--- src/rtl/writeback_unit.sv ---
// writeback_unit: MEM/WB pipeline register and writeback stage.
// Captures the instruction leaving MEM, selects and size-extends the result,
// drives the register file write port, supplies write-to-read bypass data to
// decode and counts retired instructions.
// Optional feature macro: WB_BYPASS_EN (when undefined, bp_dataN = rf_dataN).

module writeback_unit #(
  parameter int CNT_W = 32
) (
  input  logic             clk,
  input  logic             reset,
  input  logic             stall,
  input  logic             flush,
  input  logic             mem_valid,
  input  logic             mem_reg_write,
  input  logic             mem_to_reg,
  input  logic             mem_link,
  input  logic [1:0]       mem_size,
  input  logic             mem_signed,
  input  logic [4:0]       mem_rd,
  input  logic [63:0]      mem_alu_result,
  input  logic [63:0]      mem_load_data,
  input  logic [63:0]      mem_pc_plus4,
  output logic [63:0]      WriteData,
  output logic [4:0]       WriteRegister,
  output logic             RegWrite,
  input  logic [4:0]       rd_addr1,
  input  logic [4:0]       rd_addr2,
  input  logic [63:0]      rf_data1,
  input  logic [63:0]      rf_data2,
  output logic [63:0]      bp_data1,
  output logic [63:0]      bp_data2,
  output logic [CNT_W-1:0] retired
);

  localparam logic [4:0] LINK_REG = 5'd30;
  localparam logic [4:0] ZERO_REG = 5'd31;

  localparam logic [1:0] SIZE_BYTE = 2'b00;
  localparam logic [1:0] SIZE_HALF = 2'b01;
  localparam logic [1:0] SIZE_WORD = 2'b10;

  // MEM/WB pipeline register contents
  logic             r_valid;
  logic             r_reg_write;
  logic             r_to_reg;
  logic             r_link;
  logic [1:0]       r_size;
  logic             r_signed;
  logic [4:0]       r_rd;
  logic [63:0]      r_alu_result;
  logic [63:0]      r_load_data;
  logic [63:0]      r_pc_plus4;
  logic [CNT_W-1:0] r_retired;

  logic        w_fire;
  logic [63:0] w_load_ext;
  logic [63:0] w_result;
  logic [4:0]  w_dest;
  logic        w_reg_write;

  // Pipeline register: stall holds everything, flush injects a bubble
  always_ff @(posedge clk) begin
    if (reset) begin
      r_valid      <= 1'b0;
      r_reg_write  <= 1'b0;
      r_to_reg     <= 1'b0;
      r_link       <= 1'b0;
      r_size       <= 2'b00;
      r_signed     <= 1'b0;
      r_rd         <= 5'd0;
      r_alu_result <= 64'd0;
      r_load_data  <= 64'd0;
      r_pc_plus4   <= 64'd0;
    end else if (!stall) begin
      if (flush) begin
        r_valid <= 1'b0;
      end else begin
        r_valid      <= mem_valid;
        r_reg_write  <= mem_reg_write;
        r_to_reg     <= mem_to_reg;
        r_link       <= mem_link;
        r_size       <= mem_size;
        r_signed     <= mem_signed;
        r_rd         <= mem_rd;
        r_alu_result <= mem_alu_result;
        r_load_data  <= mem_load_data;
        r_pc_plus4   <= mem_pc_plus4;
      end
    end
  end

  // An instruction leaves the pipeline only in a cycle where it is not held
  assign w_fire = r_valid & ~stall;

  // Retired-instruction counter counts every fired instruction, wrapping freely
  always_ff @(posedge clk) begin
    if (reset) begin
      r_retired <= '0;
    end else if (w_fire) begin
      r_retired <= r_retired + 1'b1;
    end
  end

  // Size-extend the right-aligned load data to 64 bits
  always_comb begin
    w_load_ext = r_load_data;
    case (r_size)
      SIZE_BYTE: w_load_ext = {{56{r_signed & r_load_data[7]}},  r_load_data[7:0]};
      SIZE_HALF: w_load_ext = {{48{r_signed & r_load_data[15]}}, r_load_data[15:0]};
      SIZE_WORD: w_load_ext = {{32{r_signed & r_load_data[31]}}, r_load_data[31:0]};
      default:   w_load_ext = r_load_data;
    endcase
  end

  // Result select: link beats load, load beats ALU; link also forces X30
  always_comb begin
    w_result = r_alu_result;
    w_dest   = r_rd;
    if (r_link) begin
      w_result = r_pc_plus4;
      w_dest   = LINK_REG;
    end else if (r_to_reg) begin
      w_result = w_load_ext;
    end
  end

  // Writes to X31 are dropped so the zero register never changes
  assign w_reg_write = w_fire & (r_reg_write | r_link) & (w_dest != ZERO_REG);

  assign WriteData     = w_result;
  assign WriteRegister = w_dest;
  assign RegWrite      = w_reg_write;
  assign retired       = r_retired;

`ifdef WB_BYPASS_EN
  // Same-cycle bypass: forward the value being written if decode reads it
  always_comb begin
    bp_data1 = rf_data1;
    bp_data2 = rf_data2;
    if (w_reg_write && (w_dest == rd_addr1)) begin
      bp_data1 = w_result;
    end
    if (w_reg_write && (w_dest == rd_addr2)) begin
      bp_data2 = w_result;
    end
  end
`else
  // No bypass: the hazard unit stalls decode on writeback RAW hazards
  always_comb begin
    bp_data1 = rf_data1;
    bp_data2 = rf_data2;
  end
`endif

endmodule
--- config.mk ---
export PLATFORM = asap7
export DESIGN_NAME = writeback_unit
export DESIGN_NICKNAME = d
export VERILOG_FILES = /design/src/rtl/writeback_unit.sv
export SDC_FILE = /design/constraint.sdc
export NUM_CORES = 1
export LEC_CHECK = 0
export BUFFER_PORTS_ARGS = -buffer_cell BUFx2_ASAP7_75t_R
export CAP_MARGIN = 20
export CELL_PAD_IN_SITES_DETAIL_PLACEMENT = 2
export CELL_PAD_IN_SITES_GLOBAL_PLACEMENT = 2
export CORE_ASPECT_RATIO = 1.4
export CORE_MARGIN = 1
export CORE_UTILIZATION = 30
export CORNER = WC
export CTS_CLUSTER_DIAMETER = 5
export DETAILED_ROUTE_END_ITERATION = 10
export PLACE_DENSITY_LB_ADDON = 0.12
export SLEW_MARGIN = 30
export SYNTH_ARGS = -nofsm -noshare
export SYNTH_HDL_FRONTEND = slang
export SYNTH_SLANG_ARGS = --single-unit
export TNS_END_PERCENT = 50
--- constraint.sdc ---
# times in ps, capacitances in fF
create_clock -name clk -period 530 [get_ports clk]
set_clock_uncertainty 10 [all_clocks]
set_input_delay 26.5 -clock clk [delete_from_list [all_inputs] [get_ports clk]]
set_output_delay 26.5 -clock clk [all_outputs]
set_load 2 [all_outputs]
--- asap7_excerpts/config.mk ---
# From asap7/config.mk (excerpt)
# A value set with ?= is a default, which the design's own settings replace.
export DONT_USE_CELLS          = *x1p*_ASAP7* *xp*_ASAP7*
export DONT_USE_CELLS          += SDF* ICG*
export IO_PLACER_H             ?= M4
export IO_PLACER_V             ?= M5
export MIN_ROUTING_LAYER       ?= M2
export MIN_CLK_ROUTING_LAYER   ?= M4
export MAX_ROUTING_LAYER       ?= M7
--- asap7_excerpts/tech.lef ---
# From asap7/lef/asap7_tech_1x_201209.lef (excerpt)
LAYER M2
  TYPE ROUTING ;
  DIRECTION HORIZONTAL ;
  WIDTH 0.018 ;
  PITCH 0.045 0.036 ;
END M2
LAYER M3
  TYPE ROUTING ;
  DIRECTION VERTICAL ;
  PITCH 0.036 ;
  WIDTH 0.018 ;
END M3
LAYER M4
  TYPE ROUTING ;
  DIRECTION HORIZONTAL ;
  PITCH 0.048 ;
  WIDTH 0.024 ;
END M4
LAYER M5
  TYPE ROUTING ;
  DIRECTION VERTICAL ;
  PITCH 0.048 ;
  WIDTH 0.024 ;
END M5
LAYER M6
  TYPE ROUTING ;
  DIRECTION HORIZONTAL ;
  PITCH 0.064 ;
  WIDTH 0.032 ;
END M6
LAYER M7
  TYPE ROUTING ;
  DIRECTION VERTICAL ;
  PITCH 0.064 ;
  WIDTH 0.032 ;
  TYPE ROUTING ;
  DIRECTION VERTICAL ;
END M7
# From asap7/lef/asap7sc7p5t_28_R_1x_220121a.lef (excerpt)
SITE asap7sc7p5t
  CLASS CORE ;
  SIZE 0.054 BY 0.270 ;
END asap7sc7p5t
--- asap7_excerpts/setRC.tcl ---
# From asap7/setRC.tcl (excerpt)
# kohm/um and fF/um, for estimates until the routed wires are extracted.
set_layer_rc -layer M2 -resistance 4.62311E-02 -capacitance 1.84542E-01
set_layer_rc -layer M3 -resistance 3.63251E-02 -capacitance 1.53955E-01
set_layer_rc -layer M4 -resistance 2.03083E-02 -capacitance 1.89434E-01
set_layer_rc -layer M5 -resistance 1.93005E-02 -capacitance 1.71593E-01
set_layer_rc -layer M6 -resistance 1.18619E-02 -capacitance 1.76146E-01
set_layer_rc -layer M7 -resistance 1.25311E-02 -capacitance 1.47030E-01
set_wire_rc -signal -resistance 3.23151E-02 -capacitance 1.73323E-01
set_wire_rc -clock -resistance 5.13971E-02 -capacitance 1.44549E-01
--- asap7_excerpts/cells.lib ---
/* An excerpt, not the whole library; the values are those that the flow read. Cells: for some kinds
   of gate, the type with the most total area after synthesis of run 1. Some cells of the worst
   setup path after synthesis of run 1 are included. Delay tables are given for some arcs of that
   path. All files have the units and conditions of the first. Other cells, attributes and tables
   are omitted. */
/* asap7/lib/NLDM/asap7sc7p5t_INVBUF_RVT_SS_nldm_220122.lib.gz */
library (asap7sc7p5t_INVBUF_RVT_SS_nldm_211120) {
  delay_model : table_lookup;
  capacitive_load_unit (1,ff);
  leakage_power_unit : "1pW";
  time_unit : "1ps";
  voltage_unit : "1V";
  input_threshold_pct_fall : 50;
  input_threshold_pct_rise : 50;
  nom_temperature : 100;
  nom_voltage : 0.63;
  output_threshold_pct_fall : 50;
  output_threshold_pct_rise : 50;
  slew_lower_threshold_pct_fall : 10;
  slew_lower_threshold_pct_rise : 10;
  slew_upper_threshold_pct_fall : 90;
  slew_upper_threshold_pct_rise : 90;
  operating_conditions (PVT_0P63V_100C) {
    process : 1;
    temperature : 100;
    voltage : 0.63;
  }
  cell (BUFx2_ASAP7_75t_R) {
    area : 0.0729;
    leakage_power () {
      value : 1885.9;
    }
    pin (Y) {
      direction : output;
      function : "A";
      max_capacitance : 92.16;
    }
    pin (A) {
      direction : input;
      capacitance : 0.5065;
    }
  }
}
/* asap7/lib/NLDM/asap7sc7p5t_OA_RVT_SS_nldm_211120.lib.gz */
library (asap7sc7p5t_OA_RVT_SS_nldm_211120) {
  cell (OA211x2_ASAP7_75t_R) {
    area : 0.11664;
    leakage_power () {
      value : 2244.72;
    }
    pin (Y) {
      direction : output;
      function : "(A1 * B * C) + (A2 * B * C)";
      max_capacitance : 92.16;
    }
    pin (A1) {
      direction : input;
      capacitance : 0.452518;
    }
    pin (A2) {
      direction : input;
      capacitance : 0.481403;
    }
    pin (B) {
      direction : input;
      capacitance : 0.364942;
    }
    pin (C) {
      direction : input;
      capacitance : 0.375156;
    }
  }
}
/* asap7/lib/NLDM/asap7sc7p5t_SEQ_RVT_SS_nldm_220123.lib */
library (asap7sc7p5t_SEQ_RVT_SS_nldm_220123) {
  lu_table_template (delay_template_7x7) {
    variable_1 : input_net_transition;
    variable_2 : total_output_net_capacitance;
  }
  cell (DFFHQNx1_ASAP7_75t_R) {
    area : 0.2916;
    leakage_power () {
      value : 3148.24;
    }
    pin (QN) {
      direction : output;
      function : "IQN";
      max_capacitance : 46.08;
      timing () {
        related_pin : "CLK";
        timing_sense : non_unate;
        timing_type : rising_edge;
        cell_fall (delay_template_7x7) {
          index_1 ("5, 10, 20, 40, 80, 160, 320");
          index_2 ("0.72, 1.44, 2.88, 5.76, 11.52, 23.04, 46.08");
          values ( \
            "68.9433, 77.2515, 90.3294, 109.369, 140.568, 197.644, 309.42", \
            "70.7562, 79.0601, 92.1511, 111.196, 142.39, 199.458, 311.233", \
            "74.375, 82.6789, 95.7604, 114.813, 145.952, 203.077, 314.854", \
            "81.2066, 89.5065, 102.591, 121.647, 152.842, 209.916, 321.694", \
            "91.8459, 100.137, 113.216, 132.27, 163.476, 220.554, 332.333", \
            "106.723, 115.02, 128.135, 147.19, 178.431, 235.508, 347.295", \
            "127.73, 135.986, 149.019, 168.13, 199.333, 256.593, 368.331" \
          );
        }
      }
    }
    pin (CLK) {
      direction : input;
      capacitance : 0.446638;
    }
    pin (D) {
      direction : input;
      capacitance : 0.524726;
    }
    ff (IQN,IQNN) {
      clocked_on : "CLK";
      next_state : "!D";
    }
  }
}
/* asap7/lib/NLDM/asap7sc7p5t_SIMPLE_RVT_SS_nldm_211120.lib.gz */
library (asap7sc7p5t_SIMPLE_RVT_SS_nldm_211120) {
  lu_table_template (delay_template_7x7_x1) {
    variable_1 : input_net_transition;
    variable_2 : total_output_net_capacitance;
  }
  cell (OR5x1_ASAP7_75t_R) {
    area : 0.11664;
    pin (Y) {
      direction : output;
      function : "(A) + (B) + (C) + (D) + (E)";
      max_capacitance : 46.08;
      timing () {
        related_pin : "C";
        timing_sense : positive_unate;
        timing_type : combinational;
        cell_fall (delay_template_7x7_x1) {
          index_1 ("5, 10, 20, 40, 80, 160, 320");
          index_2 ("0.72, 1.44, 2.88, 5.76, 11.52, 23.04, 46.08");
          values ( \
            "67.2311, 74.3255, 85.5181, 103.583, 134.48, 191.606, 303.324", \
            "68.2751, 75.3588, 86.5638, 104.606, 135.54, 192.641, 304.344", \
            "70.1291, 77.1945, 88.3659, 106.487, 137.389, 194.478, 306.2", \
            "73.5133, 80.5999, 91.7795, 109.844, 140.758, 197.896, 309.604", \
            "80.0134, 87.1486, 98.3086, 116.329, 147.309, 204.452, 316.158", \
            "89.2119, 96.6654, 108.36, 126.848, 158.507, 215.865, 327.598", \
            "103.04, 110.902, 123.088, 142.452, 174.522, 232.659, 344.902" \
          );
        }
      }
    }
    pin (A) {
      direction : input;
      capacitance : 0.483058;
    }
    pin (B) {
      direction : input;
      capacitance : 0.434739;
    }
    pin (C) {
      direction : input;
      capacitance : 0.433194;
    }
    pin (D) {
      direction : input;
      capacitance : 0.434474;
    }
    pin (E) {
      direction : input;
      capacitance : 0.47167;
    }
  }
}
# [Word-level counts from Yosys, hierarchy flattened]
# Index checks and enable logic that the tools add are counted.
[word_totals] reg_bits=236 latchBits=0 ramBits=0 rom_bits=0 output_inout_bits=230 memories=0
[op_classes] add_sub_neg=1 multipliers=0 n_div=0 magnitude_cmp=0 n_eq_ne=3 shifts=0 muxes=5 bitwise=9 reduce_logical=2
[op_table] op="$pmux W64 S3" count=1
[op_table] op="$mux W64" count=2
[op_table] op="$add A32 B1 Y32 const B" count=1
[op_table] op="$and A1 B1 Y1" count=6
[op_table] op="$mux W5" count=1
[op_table] op="$ne A5 B5 Y1 const B" count=1
[op_table] op="$eq A2 B1 Y1 const B" count=1
[op_table] op="$eq A2 B2 Y1 const B" count=1
[op_table] op="$logic_not A2 Y1" count=1
[op_table] op="$not A1 Y1" count=2
[op_table] op="$reduce_and A2 Y1" count=1
[op_table] op="$mux W1" count=1
[op_table] op="$or A1 B1 Y1" count=1

# [Logic depth before layout (Yosys ltp)]
# Gate-level depths: netlist of run 1.
[depth] word_depth=4 ltp_mapped=8

# [Least setup slack after synthesis of run 1]
# OpenSTA, ideal clock, no wires.
[synth_path] path_kind="register to register" start="register r_retired[0], in the netlist retired[0]" end="register r_retired[26], in the netlist retired[26]" arrival_time_ps=463.5 required_ps=511.8 path_slack_ps=48.3 stages_incl_launch_ff=7 path_buffers=1 synth_period_minus_slack_ps=481.7 cell_sequence="DFFHQNx1 -> OR5x1 -> OR4x1 -> OR3x1 -> OR4x1 -> OA211x2 -> BUFx3"
[synth_between] elab_chain_len=1
[synth_rtl] element="start, declared" line="54" source="logic [CNT_W-1:0] r_retired;"
[synth_rtl] element="start signal, assigned" line="101" source="r_retired <= r_retired + 1'b1;"
[synth_rtl] element="$add A32 B1 Y32" line="101"
# Every way passes these cells.
# A chain may end at the register's enable or synchronous reset.

# [Final worst setup path of run 1]
[layout_path] start="register r_size[0]" end="output port WriteData[38]"
[layout_between] elab_chain_len=4 word_cells_on_any_way=6
[layout_rtl] element="start, declared" line="48" source="logic [1:0] r_size;"
[layout_rtl] element="start signal, assigned" line="83" source="r_size <= mem_size;"
[layout_rtl] element="$eq A2 B2 Y1, or another cell as far along" line="108" source="case (r_size)"
[layout_rtl] element="$pmux W64 S3 (*)" line="108"
[layout_rtl] element="$mux W64 (*)" line="123" source="end else if (r_to_reg) begin"
[layout_rtl] element="$mux W64 (*)" line="120" source="if (r_link) begin"
[layout_rtl] element="end, declared" line="24" source="output logic [63:0] WriteData,"
# Mark *: on every way between the ends. The rest lies on a longest branch, timed or not.

# [Use of the excerpt's cells after synthesis of run 1]
[synth_cell_usage] lib_cell="DFFHQNx1" count=236 area_um2=68.818
[synth_cell_usage] lib_cell="BUFx2" count=446 area_um2=32.513
[synth_cell_usage] lib_cell="OA211x2" count=249 area_um2=29.043
[synth_cell_usage] lib_cell="OR5x1" count=6 area_um2=0.700
[synth_cell_usage] lib_cell="other types (23)" count=536 area_um2=49.091
[synth_cell_usage] lib_cell="total" count=1473 area_um2=180.165

# [Cell delays on the worst setup path before layout of run 1]
# OpenSTA, ideal clock, no wires.
[synth_path_start] path_kind="register to register" launch_clk_at_ps=0.0
[synth_arcs] lib_cell="DFFHQNx1" pins="CLK->QN" edge_in_out="rise->fall" input_transition_ps=0.0 fanout=4 output_load_fF=2.69 arc_delay_ps=86.8 t_out_ps=86.8
[synth_arcs] lib_cell="OR5x1" pins="C->Y" edge_in_out="fall->fall" input_transition_ps=53.0 fanout=5 output_load_fF=2.93 arc_delay_ps=94.2 t_out_ps=181.0
[synth_arcs] lib_cell="OR4x1" pins="C->Y" edge_in_out="fall->fall" input_transition_ps=49.5 fanout=2 output_load_fF=1.02 arc_delay_ps=66.3 t_out_ps=247.3
[synth_arcs] lib_cell="OR3x1" pins="B->Y" edge_in_out="fall->fall" input_transition_ps=26.1 fanout=6 output_load_fF=3.68 arc_delay_ps=65.8 t_out_ps=313.1
[synth_arcs] lib_cell="OR4x1" pins="B->Y" edge_in_out="fall->fall" input_transition_ps=48.0 fanout=2 output_load_fF=1.18 arc_delay_ps=65.9 t_out_ps=379.0
[synth_arcs] lib_cell="OA211x2" pins="B->Y" edge_in_out="fall->fall" input_transition_ps=27.6 fanout=1 output_load_fF=0.59 arc_delay_ps=56.5 t_out_ps=435.5
[synth_arcs] lib_cell="BUFx3" pins="A->Y" edge_in_out="fall->fall" input_transition_ps=20.1 fanout=1 output_load_fF=0.52 arc_delay_ps=28.0 t_out_ps=463.5
[synth_capture] arrival_time_ps=463.5 required_ps=511.8 path_slack_ps=48.3

==> metrics.txt, run 1 <==
utilization after layout=0.407; Max-cap violations=0; I/O pin total=576; Final WS setup=-21.0 ps; Syn-to-layout area delta=35.1%; top-count cell post-synth=BUFx2; Mean Syn Cell Area=0.122 um^2; Antenna Cells=0; Overflow after GRT=0; die height=31.0 um; Psw=0.344 mW; Post-Place Worst Slack=34.8 ps; kind of critical path=reg2out; r2r worst-path depth=5; Routability Congestion=0.532; dpl hpwl=3510 um; WL/cell=2.51 um; initial DRC count=272; Max Slew Vio Count=0; Slew @ Worst Pin=199 ps; die span in x=22.7 um; Leak Pwr=3240 nW; post-route ant nets=0; fin crit share=1.04; core footprint=598 um^2; DRC=0; Max Freq=1810 MHz; Total GRT Usage=0.0884; failing checks=setup timing; multi-input logic area=76.0 um^2; Top Registers=r_alu_result (64), r_load_data (64), r_pc_plus4 (64); nets=2376; fin crit period=551 ps; final WL=5700 um; Die ar.=704 um^2; wl on M2=2230 um; Peak VDD IR=2.80 mV; Required @ worst endpoint=494 ps; worst min path class=in2reg; Design Power=1.42 mW; synth warn=1; largest net degree at the start of global routing=59; sequential-to-total area share from yosys stat=0.382; combinational share of power=0.175; Post-synth top cells=BUFx2, OA211x2, DFFHQNx1, NAND2x1, AO21x1; Filler cells=3819; Via Count=15100; hold wc startpoint=mem_load_data[1]; Startpoint Class=flip-flop; fraction of final layout cells sized beyond drive strength 1=0.637; final hold violation count=0; status=finished with violations; M4 routed WL=497 um; worst hold path depth=5; max_slew headroom=0.378; RSZ-0062 raised after global routing=yes; area leader, netlist=DFFHQNx1; power share of the clock group=0.496; root buffer cell=BUFx8; Synthesized Nets=1819; share of power burned in registers=0.329; Yosys reg bits=236; vias in the first global route=14000; post-route setup TNS=-539 ps; Num CTS Buffers=39; top sig layer=M6; Pre-Repair DR Iteration Count=4; Sw Ratio=0.243; top_reg_cell synth=DFFHQNx1; FF/Latch Area=68.9 um^2; Via density=6.65; CP endpoint kind=output port; cells after synthesis=1473; first-pass GRT wire length=7870 um; Worst setup startpoint=r_size[0]; initial core utilization=0.302; DR WL M3=2650 um; clk slew on worst S/H paths=17 ps; CTS tree=built; synthesized area=180 um^2; H-tree Lvls=2; CTS sink count=236; Synth top area share=0.382; site row count=107; reg2reg start=retired[2]; crit-path max FO=8; Int Pwr=1.07 mW; Yosys cell types=27; asr flop ratio synth=0; # setup viols final=32; CTS max path bufs=3; Arr. time, crit path=514 ps; power density cells=5820 nW/um^2; Clock Latency Late Sink=131 ps; Buffers on Ports=309; Synth area leaders=DFFHQNx1, BUFx2, OA211x2
## power by group through the flow
stage                     registers, mW  logic [mW]  clock network, mW
after global placement            0.476       0.178                  0
after detailed placement          0.476       0.178                  0
after CTS                         0.466       0.219              0.712
after global routing              0.468       0.260              0.731
final                             0.467       0.247              0.703
after floorplan                   0.474       0.167                  0
## critical path, stage by stage (launching register included)
cell,delay [ps]
DFFHQNx1,98
NAND2x1,25
OA211x2,45
OAI21x1,18
BUFx6f,36
BUFx12f,29
OA211x2,57
OAI22x1,29
BUFx3,39
## cell type report
| type | count | share of cell area |
|---|---|---|
| clock buffer | 61 | 0.0632 |
| clock inverter | 10 | 0.00515 |
| inverter | 60 | 0.0111 |
| multi-input combinational | 729 | 0.312 |
| sequential | 236 | 0.283 |
| tap | 214 | 0.0256 |
| timing repair buffer | 964 | 0.300 |
## worst paths after layout
| path | end | slack [ps] |
|---|---|---|
| max | WriteData[38] | -21 |
| min | r_load_data[1] | 7 |
| max reg2reg | retired[26] | 34 |
| min reg2reg | retired[11] | 75 |
## kinds of logic (layout without fill, tap and decap cells)
kind of cell              Yosys count  after routing  share of synthesized area
buffers and inverters             508           1095                      0.196
AOI/OAI and AO/OA                 400            400                      0.258
and+or+nand+nor                   324            324                      0.159
DFF                               236            236                      0.382
xor gates and xnor gates            5              5                    0.00445
## layer usage
metal  GRT usage  vias up
M7             0        -
M4        0.0366      386
M3         0.168      639
M6       0.00586        0
M1             -     5861
M2         0.193     8189
M5        0.0328       40
## cell usage in the layout (no fill, tap or decap), types with 8 or more instances in the layout
cell type / instances
AND2x2: 8
AND3x1: 17
AO21x1: 69
AO221x1: 8
BUFx16f: 35
BUFx2: 896
BUFx3: 53
BUFx6f: 12
DFFHQNx1: 233
INVx1: 57
NAND2x1: 205
NOR2x1: 35
OA211x2: 249
OAI21x1: 18
OAI22x1: 47
OR2x2: 8
OR3x1: 35
OR4x1: 8
## through the flow
step                      std cells  area [um^2]  hold slack [ps]
after floorplan                1473          180             9.50
after global placement         1596          181             43.0
after detailed placement       1598          181             43.0
after CTS                      2005          223            -68.4
after global routing           2274          243            0.364
final                          2274          243             7.07
## repair_timing
action	CTS	global route
gates resized for setup	65	12
hold buffers	335	264
setup buffers	1	2
endpoints found under the hold margin	218	95
setup endpoints to repair	64	64
pin swaps	0	6
cloned	0	3
Note: power is estimated with default switching activity, not from simulation.
==> run 2: changes to the inputs <==
- SETUP_SLACK_MARGIN: unset -> 40.0
==> metrics.txt, run 2 (synthesized netlist as in run 1, its figures left out) <==
status=finished with violations; failing checks=setup timing; combinational share of power=0.174; Crit path max-delay family=compound AO/OA/AOI/OAI gates; post-route ant nets=0; dpl hpwl=3510 um; kind of critical path=reg2out; Arr. time, crit path=514 ps; H-tree Lvls=2; initial DRC count=258; M4 routed WL=499 um; slowest stage cell on the critical path=DFFHQNx1; Syn-to-layout area delta=34.7%; Design Power=1.41 mW; share of power burned in registers=0.330; Max Freq=1820 MHz; power density cells=5830 nW/um^2; CTS max path bufs=3; crit-path max FO=32; Final WS setup=-20.7 ps; core footprint=598 um^2; fin crit period=551 ps; final hold violation count=0; reg-to-reg slack, setup=39 ps; largest net degree at the start of global routing=59; Buf/Inv on CP=2; Top Registers=r_alu_result (64), r_load_data (64), r_pc_plus4 (64); CP peak stage delay=98 ps; clk slew on worst S/H paths=18 ps; Total GRT Usage=0.0884; site row count=107; Antenna Cells=0; Inst Count DP=1598; vias in the first global route=14100; Via Count=15000; Buffers on Ports=309; die span in x=22.7 um; Psw=0.342 mW; DRC=0; worst min path class=in2reg; Slew @ Worst Pin=199 ps; Max Slew Vio Count=0; power share of the clock group=0.496; Routability Congestion=0.532; final WL=5650 um; wl on M2=2190 um; initial core utilization=0.302; RSZ-0062 raised after global routing=yes; Sw Ratio=0.242; fin crit share=1.04; Int Pwr=1.07 mW; nets=2370; CTS sink count=236; Via density=6.62; die height=31.0 um; max_slew headroom=0.377; most frequent cells in the layout=BUFx2, OA211x2, DFFHQNx1, NAND2x1, AO21x1; Required @ worst endpoint=494 ps; # setup viols final=32; Leak Pwr=3220 nW; Num CTS Buffers=39; Clock Latency Late Sink=131 ps; Peak VDD IR=2.32 mV; most common cell after layout, fill and taps aside=BUFx2; CP endpoint kind=output port; Pre-Repair DR Iteration Count=4; first-pass GRT wire length=7870 um; Overflow after GRT=0; filler-free cell count of the finished design=2268; fraction of final layout cells sized beyond drive strength 1=0.637; Die ar.=704 um^2; CTS tree=built; WL/cell=2.49 um; root buffer cell=BUFx8; Max-cap violations=0; Startpoint Class=flip-flop; I/O pin total=576; DR WL M3=2650 um; Filler cells=3817; Crit path top cell by count=OA211x2; CP Cell Sequence=NAND2x1 -> OA211x2 -> OAI21x1 -> BUFx10 -> OA211x2 -> OAI22x1 -> BUFx3
[run 2: changes by cell type in the layout (fill, tap and decap cells not counted)]
cell	before	now
BUFx6f	12	8
BUFx12f	2	0
BUFx10	5	6
BUFx16f	35	36
BUFx2	896	895
BUFx3	53	52
NOR2x1	35	34
NOR2x2	0	1
OR3x1	35	34
OR3x2	0	1
[run 2: metrics by stage]
stage          utilization  setup TNS, ps  worst slack (ps)  instance area (um^2)  hold slack, ps
3_5_place_dp         0.303              0              34.8                   181            43.0
6_report             0.406           -480             -20.7                   243            7.03
4_1_cts              0.374           -879             -26.5                   224           -68.3
3_3_place_gp         0.302              0              41.4                   181            43.0
5_1_grt              0.406          -2056             -48.4                   243           0.364
2_1_floorplan            -              0              48.3                   180            9.50
[run 2: power groups by stage]
stage	Clock [mW]	Combinational [mW]	Sequential, mW
6_report	0.701	0.246	0.467
5_1_grt	0.729	0.259	0.468
4_1_cts	0.712	0.219	0.467
3_5_place_dp	0	0.178	0.476
3_3_place_gp	0	0.178	0.476
2_1_floorplan	0	0.167	0.474
[run 2: routing by layer]
| metal | share of wire | vias to the layer above | track usage |
|---|---|---|---|
| M7 | 0 | - | 0 |
| M6 | 0.0060 | 0 | 0.00586 |
| M2 | 0.39 | 8113 | 0.193 |
| M4 | 0.088 | 391 | 0.0364 |
| M3 | 0.47 | 628 | 0.169 |
| M5 | 0.050 | 38 | 0.0328 |
| M1 | - | 5849 | - |
[run 2: worst paths after layout]
check,cells after the start,to,start
max,7,WriteData[48],r_size[0]
min,5,r_link,mem_link
max reg2reg,5,retired[26],retired[9]
min reg2reg,1,retired[11],retired[11]
[run 2: final cells by class]
type                    instances  area [um^2]  share of cell area
multi-input cells             729         76.0               0.313
repair buffers                958         72.2               0.297
flip-flops and latches        236         68.9               0.284
clock buffers                  61         15.4              0.0634
well taps                     214         6.24              0.0257
inverters                      60         2.71              0.0112
clock inverters                10         1.25             0.00517
[run 2: tightest hold or removal path, stage by stage]
cell,delay [ps]
BUFx2,20
BUFx2,24
BUFx2,23
OR3x1,19
OA211x2,32
[run 2: what timing repair did]
action | 4_1_cts | 5_1_grt
setup endpoints to repair | 66 | 70
pin swaps | 3 | 9
setup buffers | 1 | 0
hold endpoints to repair | 218 | 94
hold buffers | 337 | 261
resized for setup | 69 | 1
==> run 3: changes to the inputs <==
- TNS_END_PERCENT: 50 -> 20
==> metrics.txt, run 3 (synthesized netlist as in run 1, its figures left out) <==
H-tree Lvls=2; Antenna Cells=0; Pre-Repair DR Iteration Count=4; # setup viols final=33; Design Power=1.41 mW; clk slew on worst S/H paths=18 ps; vias in the first global route=14100; Post-Place Worst Slack=34.8 ps; site row count=107; WL/cell=2.50 um; dpl hpwl=3510 um; crit-path max FO=32; Num CTS Buffers=39; largest net degree at the start of global routing=59; Arr. time, crit path=515 ps; Total GRT Usage=0.0884; most frequent cells in the layout=BUFx2, OA211x2, DFFHQNx1, NAND2x1, AO21x1; CP endpoint kind=output port; root buffer cell=BUFx8; reg2reg start=retired[9]; Die ar.=704 um^2; DRC=0; fraction of final layout cells sized beyond drive strength 1=0.637; utilization after layout=0.406; Worst setup startpoint=r_size[0]; Syn-to-layout area delta=34.7%; worst hold path depth=5; most common cell after layout, fill and taps aside=BUFx2; worst min path class=in2reg; core footprint=598 um^2; max_slew headroom=0.367; CTS max path bufs=3; power density cells=5830 nW/um^2; Via density=6.62; Peak VDD IR=2.32 mV; hold path endpoint=r_link; Required @ worst endpoint=494 ps; CTS sink count=236; Reg-to-Reg End=retired[26]; final hold violation count=0; Max Freq=1810 MHz; die span in x=22.7 um; Slew @ Worst Pin=203 ps; initial DRC count=230; Routability Congestion=0.532; fin crit period=551 ps; failing checks=setup timing; Via Count=15000; reg-to-reg slack, setup=39 ps; Leak Pwr=3220 nW; Clock Latency Late Sink=131 ps; Top Registers=r_alu_result (64), r_load_data (64), r_pc_plus4 (64); post-route ant nets=0; Overflow after GRT=0; fin crit share=1.04; first-pass GRT wire length=7870 um; Startpoint Class=flip-flop; final WL=5660 um; RSZ-0062 raised after global routing=yes; die height=31.0 um; Max Slew Vio Count=0; initial core utilization=0.302; kind of critical path=reg2out; hold wc startpoint=mem_link; nets=2370; Max-cap violations=0; CTS tree=built; I/O pin total=576; status=finished with violations; Buffers on Ports=309; Final WS setup=-21.3 ps; r2r worst-path depth=5
==> run 3: cell counts in the layout (fill, tap and decap cells not counted) <==
Identical to the previous run, type by type.
==> run 3: critical path, stage by stage (launching register included) <==
cell,delay [ps]
DFFHQNx1,98
NAND2x1,31
OA211x2,47
OAI21x1,19
BUFx10,49
OA211x2,66
OAI22x1,27
BUFx3,37
==> run 3: where the power goes <==
group          switching (mW)  leakage [nW]  total [mW]  internal (mW)
clock network           0.222           345       0.702          0.479
logic                   0.102          2230       0.246          0.142
registers              0.0179           646       0.467          0.448
total                   0.342          3220        1.41           1.07
==> run 3: stage by stage <==
step	hold WS, ps	cells	instance area (um^2)	TNS (ps)
floorplan	9.50	1473	180	0
global placement	43.0	1596	181	0
detailed placement	43.0	1598	181	0
CTS	-68.3	2007	224	-879
global route	0.364	2268	243	-2056
finish	6.98	2268	243	-492
==> run 3: worst max path at each step <==
stage                     to  depth (start not counted)  slack, ps
6_report       WriteData[48]                          7        -21
5_1_grt        WriteData[38]                          7        -48
4_1_cts        WriteData[48]                          7        -26
3_5_place_dp     retired[26]                          5         35
3_3_place_gp     retired[26]                          5         41
2_1_floorplan    retired[26]                          6         48
==> run 3: repair_timing <==
item,4_1_cts,5_1_grt
setup buffers,1,0
resized for setup,69,1
setup endpoints to repair,66,70
pin swaps,3,9
hold endpoints to repair,218,94
hold buffers,337,261
==> run 3: area by class of cell <==
| cell class | instances | area (um^2) |
|---|---|---|
| Clock buffer | 61 | 15.4 |
| Clock inverter | 10 | 1.25 |
| Sequential cell | 236 | 68.9 |
| Tap cell | 214 | 6.24 |
| Timing Repair Buffer | 958 | 72.2 |
| Multi-Input combinational cell | 729 | 76.0 |
| Inverter | 60 | 2.71 |
| Fill cell | 3817 | 355 |
==> run 3: routing by layer <==
layer / up-vias / routed length [um] / track usage
M4: 387 / 500 / 0.0364
M1: 5849 / - / -
M2: 8102 / 2190 / 0.193
M5: 38 / 279 / 0.0328
M6: 0 / 34 / 0.00586
M3: 641 / 2660 / 0.169
M7: - / 0 / 0
